[config.mk]
export PLATFORM = asap7
export DESIGN_NAME = retire_trace_buffer
export DESIGN_NICKNAME = d
export VERILOG_FILES = /design/src/rtl/retire_trace_buffer.sv
export SDC_FILE = /design/constraint.sdc
export NUM_CORES = 1
export LEC_CHECK = 0
export ABC_AREA = 1
export BUFFER_PORTS_ARGS = -buffer_cell BUFx3_ASAP7_75t_R
export CORE_UTILIZATION = 55
export CORNER = WC
export DETAILED_ROUTE_END_ITERATION = 10
export HOLD_SLACK_MARGIN = 5.0
export PLACE_DENSITY = 0.89
export SLEW_MARGIN = 20
export SYNTH_ARGS = -nofsm -noshare
export SYNTH_HDL_FRONTEND = slang
export SYNTH_SLANG_ARGS = --single-unit
[constraint.sdc]
# times in ps, capacitances in fF
create_clock -name clk -period 470 [get_ports clk]
set_clock_uncertainty 20 [all_clocks]
set_input_delay 47 -clock clk [delete_from_list [all_inputs] [get_ports clk]]
set_output_delay 47 -clock clk [all_outputs]
set_load 0.5 [all_outputs]
[src/rtl/retire_trace_buffer.sv]
// Retire trace buffer: classifies retiring instructions into records and queues them in a FIFO.
// Optional macro TRACE_CYCLE_STAMP_EN adds a per-record 16-bit cycle stamp (out_stamp).
module retire_trace_buffer #(
  parameter int DEPTH = 8
) (
  input  logic        clk,
  input  logic        rst,
  input  logic        en,
  input  logic [15:0] pc,
  input  logic [15:0] inst,
  input  logic        reg_write,
  input  logic        mem_read,
  input  logic        mem_write,
  input  logic        hlt,
  input  logic [3:0]  wr_reg,
  input  logic [15:0] wr_data,
  input  logic [15:0] mem_addr,
  input  logic [15:0] mem_data,
  output logic        out_valid,
  input  logic        out_ready,
  output logic [2:0]  out_kind,
  output logic [15:0] out_pc,
  output logic [15:0] out_inst,
  output logic [3:0]  out_reg,
  output logic [15:0] out_data0,
  output logic [15:0] out_data1,
`ifdef TRACE_CYCLE_STAMP_EN
  output logic [15:0] out_stamp,
`endif
  output logic [31:0] inst_count,
  output logic [31:0] cycle_count,
  output logic [15:0] drop_count,
  output logic        overflow,
  output logic        done
);

  localparam int AW = (DEPTH > 1) ? $clog2(DEPTH) : 1;
  localparam logic [AW:0] FULL_CNT = (AW+1)'(DEPTH);

  localparam logic [2:0] K_REG   = 3'd0;
  localparam logic [2:0] K_LOAD  = 3'd1;
  localparam logic [2:0] K_STORE = 3'd2;
  localparam logic [2:0] K_NOP   = 3'd3;
  localparam logic [2:0] K_HALT  = 3'd4;

  typedef struct packed {
    logic [2:0]  kind;
    logic [15:0] pc;
    logic [15:0] inst;
    logic [3:0]  rd;
    logic [15:0] d0;
    logic [15:0] d1;
`ifdef TRACE_CYCLE_STAMP_EN
    logic [15:0] stamp;
`endif
  } rec_t;

  typedef enum logic [1:0] {
    S_IDLE,
    S_RUN,
    S_DRAIN,
    S_DONE
  } state_t;

  state_t state_q, state_d;

  rec_t        mem_q [DEPTH];
  rec_t        rec_d;
  rec_t        head;
  logic [AW-1:0] rd_q, rd_d;
  logic [AW-1:0] wr_q, wr_d;
  logic [AW:0]   cnt_q, cnt_d;
  logic [31:0] inst_q, inst_d;
  logic [31:0] cyc_q, cyc_d;
  logic [15:0] drop_q, drop_d;
  logic        ovf_q, ovf_d;

  logic cap;
  logic pop;
  logic push;
  logic drop;
  logic full;

  always_comb begin
    state_d = state_q;
    cap     = 1'b0;
    case (state_q)
      S_IDLE: begin
        if (en) begin
          cap     = 1'b1;
          state_d = hlt ? S_DRAIN : S_RUN;
        end
      end
      S_RUN: begin
        if (!en) begin
          state_d = S_IDLE;
        end else begin
          cap = 1'b1;
          if (hlt) state_d = S_DRAIN;
        end
      end
      S_DRAIN: begin
        if (cnt_q == '0) state_d = S_DONE;
      end
      S_DONE: state_d = S_DONE;
      default: state_d = S_IDLE;
    endcase
  end

  // Priority: load, reg write, halt, store, then nop/branch.
  always_comb begin
    rec_d      = '0;
    rec_d.pc   = pc;
    rec_d.inst = inst;
`ifdef TRACE_CYCLE_STAMP_EN
    rec_d.stamp = cyc_q[15:0];
`endif
    if (reg_write && mem_read) begin
      rec_d.kind = K_LOAD;
      rec_d.rd   = wr_reg;
      rec_d.d0   = wr_data;
      rec_d.d1   = mem_addr;
    end else if (reg_write) begin
      rec_d.kind = K_REG;
      rec_d.rd   = wr_reg;
      rec_d.d0   = wr_data;
    end else if (hlt) begin
      rec_d.kind = K_HALT;
    end else if (mem_write) begin
      rec_d.kind = K_STORE;
      rec_d.d0   = mem_addr;
      rec_d.d1   = mem_data;
    end else begin
      rec_d.kind = K_NOP;
    end
  end

  assign full = (cnt_q == FULL_CNT);
  assign pop  = (cnt_q != '0) && out_ready;
  assign push = cap && (!full || pop);
  assign drop = cap && full && !pop;

  always_comb begin
    rd_d   = pop  ? rd_q + 1'b1 : rd_q;
    wr_d   = push ? wr_q + 1'b1 : wr_q;
    cnt_d  = cnt_q;
    if (push && !pop) cnt_d = cnt_q + 1'b1;
    if (pop && !push) cnt_d = cnt_q - 1'b1;
    inst_d = (cap && inst_q != '1) ? inst_q + 1'b1 : inst_q;
    cyc_d  = (cap && cyc_q != '1) ? cyc_q + 1'b1 : cyc_q;
    drop_d = (drop && drop_q != '1) ? drop_q + 1'b1 : drop_q;
    ovf_d  = ovf_q | drop;
  end

  always_ff @(posedge clk or posedge rst) begin
    if (rst) begin
      state_q <= S_IDLE;
      rd_q    <= '0;
      wr_q    <= '0;
      cnt_q   <= '0;
      inst_q  <= '0;
      cyc_q   <= '0;
      drop_q  <= '0;
      ovf_q   <= 1'b0;
    end else begin
      state_q <= state_d;
      rd_q    <= rd_d;
      wr_q    <= wr_d;
      cnt_q   <= cnt_d;
      inst_q  <= inst_d;
      cyc_q   <= cyc_d;
      drop_q  <= drop_d;
      ovf_q   <= ovf_d;
    end
  end

  // Storage needs no reset: outputs are masked while the FIFO is empty.
  always_ff @(posedge clk) begin
    if (push) mem_q[wr_q] <= rec_d;
  end

  assign head      = mem_q[rd_q];
  assign out_valid = (cnt_q != '0);
  assign out_kind  = out_valid ? head.kind : '0;
  assign out_pc    = out_valid ? head.pc   : '0;
  assign out_inst  = out_valid ? head.inst : '0;
  assign out_reg   = out_valid ? head.rd   : '0;
  assign out_data0 = out_valid ? head.d0   : '0;
  assign out_data1 = out_valid ? head.d1   : '0;
`ifdef TRACE_CYCLE_STAMP_EN
  assign out_stamp = out_valid ? head.stamp : '0;
`endif

  assign inst_count  = inst_q;
  assign cycle_count = cyc_q;
  assign drop_count  = drop_q;
  assign overflow    = ovf_q;
  assign done        = (state_q == S_DONE);

endmodule

==> flow_summary_export.csv, run 1 <==
group,metric,value,unit
power,power.share.clock,15.3,%
cells_and_area,stdcell_count,4357,
sta,setup_ws,-126,ps
cells_and_area,diodes,0,
routing,avgRoutedWirePerCell,2.35,um
floorplanning,core,810,um2
setup_path,arrival,529,ps
place,placed_cells,4072,
status,violations,"setup timing",
setup_path,crit_buf_inv,4,
global_routing,first_global_vias,30600,
sta,fin_crit_sh,127,%
global_routing,grt-ovfl-total,0,
logic_synthesis,avgSynthCellArea,0.129,um2
sta,fmaxAchievable,1680,MHz
routing,routed_via_density,7.64,
cts,clockBufferDepth,3,
setup_path,cp_slowest_cell,"DFFASRHQNx1",
setup_path,crit_cells,8,
routing,drc_errors,0,
setup_path,r2r-start,"cnt_q[2]",
sta,setup_viol,280,
floorplanning,start_util,55.7,%
cts,path_clk_slew,30,ps
cells_and_area,layout_common_cells,"1300 x AO21x1, 680 x NOR2x1, 568 x DFFHQNx1",
power,switching_share,31.8,%
setup_path,worstPathRequired,403,ps
setup_path,cp-endpoint,"out_inst[2]",
power,comb_power_share,45.9,%
status,outcome,"finished, violations left",
min_path,hold_class,"in2reg",
logic_synthesis,synth-seq-cells,661,
floorplanning,die_y,30.6,um
routing,dr.pass1.iters,4,
setup_path,start_kind,"register",
cts,clkLatencyLatePin,136,ps
power,p_seq_share,38.8,%
cts,htree_num_levels,2,
sta,hold_violations,0,
cts,cts_buffers,38,
sta,rsz0062_at_grt,"true",
cts,clockRootBuffer,"BUFx8",
setup_path,rrSetupSlack,-19,ps
floorplanning,dieArea,939,um2
setup_path,end_kind,"output pin",
place,dp_hpwl,6.66,mm
logic_synthesis,mappedNetlistArea,451,um2
routing,drt_iter0_markers,847,
power,peakVddDrop,5.04,mV
power,p_per_area,11900,nW/um2
cells_and_area,drive_gt1_share,22.8,%
logic_synthesis,yosysWarnings,1,
power,power.internal,0.00429,W
setup_path,max_stage_delay,94,ps
sta,setup_tns,-9764,ps
global_routing,grt_pass1_wl,15.8,mm
setup_path,cpMostUsedCell,"AO21x1",
setup_path,r2r_end,"mem_q[7][49]",
cts,cts_tree,"done",
floorplanning,io_pins,246,
logic_synthesis,synth_seq_area_share,44.5,%
setup_path,worstPathMaxFanout,31,
setup_path,timing_worst_setup_path_type,"reg2out",
sta,finalMaxSlewViolations,0,
power,power_switching,0.00200,W
routing,num_vias,33300,
cells_and_area,area_growth,17.2,%
floorplanning,fp-row-count,105,
cts,cts_sinks,661,
sta,slew-limit-headroom,52.8,%
routing,routed_wl,10.2,mm
sta,period_minus_slack,596,ps
logic_synthesis,syn_inst,3489,
place,routabilityCongestion,0.590,
cells_and_area,fillers,3715,
setup_path,reg2reg_depth,8,
flow_run,maxCapViolations,0,
cells_and_area,layout_commonest_cell,"AO21x1",
setup_path,worstPathCellList,"BUFx3 > BUFx12f > BUFx12f > AO21x1 > AO21x1 > AO21x1 > AOI21x1 > BUFx3",
power,power_leakage,6520,nW
cells_and_area,finalNetCount,4162,
logic_synthesis,synth_cell_type_count,33,
floorplanning,die_w,30.6,um
global_routing,grt_use_total,12.8,%
place,port_buffers,245,
global_routing,grt_max_degree,42,
routing,antenna_left,0,
setup_path,crit_start,"rd_q[0]",
setup_path,cp_top_family,"buffers and inverters",
sta,worst_slew_pin_slew,151,ps
## layout make-up
type                    instances  area [um2]  area share [%]
clock buffers                  58        14.4            2.73
inverters                     127        5.93            1.12
repair buffers                739        71.5            13.5
flip-flops and latches        661         201            38.0
clock inverters                 7        1.02           0.193
well taps                     263        7.67            1.45
tie cells                      93        4.07           0.770
multi-input cells            2407         223            42.2
repair inverters                2       0.160          0.0303
## logic make-up after synthesis
family	after synthesis	share of synthesized area [%]
compound gates	1454	29.2
simple gates	882	17.6
flops	661	44.5
buf+inv	420	6.13
xor+xnor	70	2.49
fa+ha+maj	1	0.0453
other cells	1	0.00970
## worst min-delay path, stage by stage
cell	delay, ps
BUFx2	23
BUFx2	27
BUFx3	25
BUFx2	38
AO21x1	36
## synthesized netlist by cell type (all sizes together)
cell type / instances / area [um2]
NAND2: 89 / 7.96
OA21: 1 / 0.102
AND3: 41 / 3.59
TIEHI: 1 / 0.0437
XNOR2: 2 / 0.321
XOR2: 68 / 10.9
AO32: 32 / 3.73
DFFHQN: 568 / 166
AOI21: 88 / 10.3
INV: 127 / 5.66
NOR2: 688 / 60.5
BUF: 293 / 22.0
NOR3: 4 / 0.642
AOI211: 1 / 0.175
NAND3: 15 / 2.41
DFFASRHQN: 93 / 35.3
OR2: 2 / 0.175
FA: 1 / 0.204
OR3: 2 / 0.175
AND4: 11 / 1.12
OR4: 2 / 0.204
AO21: 1301 / 114
OAI21: 31 / 3.62
AND2: 28 / 2.45
## power by group through the flow
stage	logic (W)	registers [W]	clock network, W
2_1_floorplan	0.00208	0.00247	0
3_3_place_gp	0.00269	0.00248	0
3_5_place_dp	0.00272	0.00248	0
4_1_cts	0.00285	0.00244	0.000963
5_1_grt	0.00302	0.00247	0.00100
6_report	0.00289	0.00245	0.000961
## repair_timing
item	in CTS	in global routing
setup buffers	7	0
cloned	10	4
hold buffers	199	0
endpoints found under the hold margin	640	0
endpoints found under the setup margin	323	606
pin swaps	4	4
## registers in the layout, summed over array words and instances (netlist names)
register	flops
mem_q	568
cycle_count	32
inst_count	32
drop_count	16
cnt_q	4
rd_q	3
wr_q	3
state_q	2
overflow	1
## through the flow
stage	util (%)	cell area (um2)	total power, W	setup WS, ps	hold slack [ps]
floorplan	-	457	0.00455	-40.7	39.7
global placement	60.7	492	0.00517	-1.10	61.1
detailed placement	60.7	492	0.00520	-7.44	61.7
CTS	65.0	526	0.00626	-129	6.59
global route	65.3	528	0.00649	-144	8.93
finish	65.3	528	0.00630	-126	13.7
## per-layer routing
layer	vias up	track usage, %	share of wire, %	wire length, um
M7	-	0	0	0
M6	0	0	0	0
M5	2	2.57	3.0	305
M4	309	2.46	13	1300
M3	2385	27.3	50	5160
M2	17900	30.1	34	3460
M1	12700	-	-	-
## worst min-delay path by stage
stage                               start         endpoint  cells after the start
after floorplan                     pc[9]     mem_q[7][61]                      1
after global placement    cycle_count[31]  cycle_count[31]                      1
after detailed placement  cycle_count[31]  cycle_count[31]                      1
after CTS                      wr_data[3]     mem_q[7][19]                      4
after global routing         mem_addr[12]     mem_q[7][12]                      4
final                             inst[3]     mem_q[2][39]                      5
No activity file was read; power rests on OpenSTA's default activity.
==> run 2: changes to the inputs <==
--- a/config.mk
+++ b/config.mk
@@ -7,11 +7,11 @@
 export LEC_CHECK = 0
 export ABC_AREA = 1
 export BUFFER_PORTS_ARGS = -buffer_cell BUFx3_ASAP7_75t_R
-export CORE_UTILIZATION = 55
+export CORE_UTILIZATION = 65
 export CORNER = WC
 export DETAILED_ROUTE_END_ITERATION = 10
 export HOLD_SLACK_MARGIN = 5.0
-export PLACE_DENSITY = 0.89
+export PLACE_DENSITY = 0.95
 export SLEW_MARGIN = 20
 export SYNTH_ARGS = -nofsm -noshare
 export SYNTH_HDL_FRONTEND = slang
==> constraint.sdc (replaced) <==
# times in ps, capacitances in fF
create_clock -name clk -period 750 [get_ports clk]
set_clock_uncertainty 20 [all_clocks]
set_input_delay 75 -clock clk [delete_from_list [all_inputs] [get_ports clk]]
set_output_delay 75 -clock clk [all_outputs]
set_load 0.5 [all_outputs]
==> run 2 against run 1 <==
Effect of this change:
- the flow now finishes without violations
- largest cell class unchanged
- worst hold slack worse by 5.5 ps
- clock power decreased by 37%
- final cell count fell by 8.3%
==> flow_summary_export.csv, run 2 (same netlist as run 1, synthesis figures left out) <==
group,metric,value,unit
status,outcome,"finished, final reports clean",
routing,wl_m2,3.15,mm
sta,finalMaxSlewViolations,0,
routing,avgRoutedWirePerCell,2.31,um
floorplanning,core,689,um2
sta,slew-limit-headroom,21.6,%
sta,rsz0062_at_grt,"false",
cells_and_area,finalNetCount,3817,
routing,wl_m4,1.22,mm
place,placed_cells,3839,
cts,htree_num_levels,2,
floorplanning,io_pins,246,
sta,setup_tns,0,ps
setup_path,arrival,634,ps
routing,routed_via_density,7.85,
setup_path,end_kind,"output pin",
routing,antenna_left,0,
cells_and_area,diodes,0,
routing,routed_wl,9.21,mm
cells_and_area,layout_commonest_cell,"AO21x1",
cells_and_area,area_growth,9.20,%
sta,period_minus_slack,729,ps
floorplanning,start_util,65.5,%
setup_path,worstPathRequired,655,ps
cts,clkLatencyLatePin,135,ps
cells_and_area,layout_common_cells,"1300 x AO21x1, 682 x NOR2x1, 568 x DFFHQNx1",
sta,fmaxAchievable,1370,MHz
routing,dr.pass1.iters,4,
setup_path,start_kind,"register",
place,port_buffers,245,
sta,setup_ws,20.7,ps
power,power_leakage,5610,nW
cells_and_area,regMostFlops,"mem_q",
cts,cts_tree,"done",
routing,drc_errors,0,
cts,clockRootBuffer,"BUFx8",
routing,num_vias,31400,
setup_path,worstPathMaxFanout,84,
sta,worst_slew_pin_slew,251,ps
sta,whs,8.21,ps
floorplanning,die_w,28.3,um
routing,route.m3.wl,4.62,mm
global_routing,grt_max_degree,98,
sta,setup_viol,0,
power,p_per_area,7710,nW/um2
cts,path_clk_slew,24,ps
cts,cts_sinks,661,
cts,postCtsSetupBuffers,0,
sta,fin_crit_sh,97.2,%
routing,drt_iter0_markers,773,
floorplanning,fp-row-count,97,
place,routabilityCongestion,0.573,
floorplanning,die_y,28.3,um
place,dpl_worst_slack,151,ps
global_routing,grt_use_total,13.6,%
routing,top_layer_used,"M6",
cells_and_area,largest_reg_flops,568,
setup_path,timing_worst_setup_path_type,"reg2out",
global_routing,grt-ovfl-total,0,
cts,cts_buffers,37,
power,peakVddDrop,3.94,mV
cells_and_area,drive_gt1_share,15.5,%
flow_run,maxCapViolations,0,
cells_and_area,stdcell_count,3995,
place,dp_hpwl,5.73,mm
global_routing,first_global_vias,28800,
min_path,hold_class,"in2reg",
sta,hold_violations,0,
floorplanning,dieArea,803,um2
global_routing,grt_pass1_wl,14.5,mm
cts,clockBufferDepth,3,
==> run 2: per-stage QoR <==
step	utilization [%]	power, W	instance area, um2
after floorplan	-	0.00285	455
after global placement	68.1	0.00317	469
after detailed placement	68.1	0.00319	469
after CTS	71.2	0.00379	491
after global routing	71.5	0.00392	492
final	71.5	0.00380	492
==> run 2: metal layers <==
layer  track usage (%)  up-vias
M7                   0        -
M6                   0        0
M5                2.19        4
M4                2.93      237
M3                28.8     2299
M2                32.1    16800
M1                   -    12100
==> run 2: timing repair <==
action / in CTS / in global routing
hold endpoints to repair: 387 / 5
endpoints found under the setup margin: 0 / 22
resized for setup: 0 / 2
hold buffers: 80 / 2
==> run 2: final timing paths <==
kind | startpoint | end | slack [ps] | cells past startpoint
setup reg to reg | state_q[1] | mem_q[0][29] | 133 | 7
max in group asynchronous | rst | cycle_count[3] | 506 | 5
hold / removal | hlt | state_q[0] | 8 | 4
min in group asynchronous | rst | drop_count[2] | 23 | 4
hold reg to reg | drop_count[15] | drop_count[15] | 64 | 1
setup / recovery | rd_q[0] | out_data0[6] | 21 | 7
==> run 2: final cells by class <==
cell class | count | area, um2
tie cells | 93 | 4.07
clock inverters | 16 | 1.74
fillers | 3221 | 196
multi-input cells | 2407 | 222
inverters | 127 | 5.83
clock buffers | 51 | 14.1
repair buffers | 397 | 36.4
flip-flops and latches | 661 | 201
well taps | 243 | 7.09
==> run 2: power breakdown <==
part | internal [W] | switching (W)
clock network | 0.000319 | 0.000288
registers | 0.00133 | 0.000214
logic | 0.000943 | 0.000697
==> run 2: worst max-delay path, cell delays in order (launching register included) <==
cell,delay (ps)
DFFASRHQNx1,114
BUFx6f,69
BUFx6f,81
AO21x1,59
AO21x1,35
AO21x1,34
AOI21x1,24
BUFx3,39
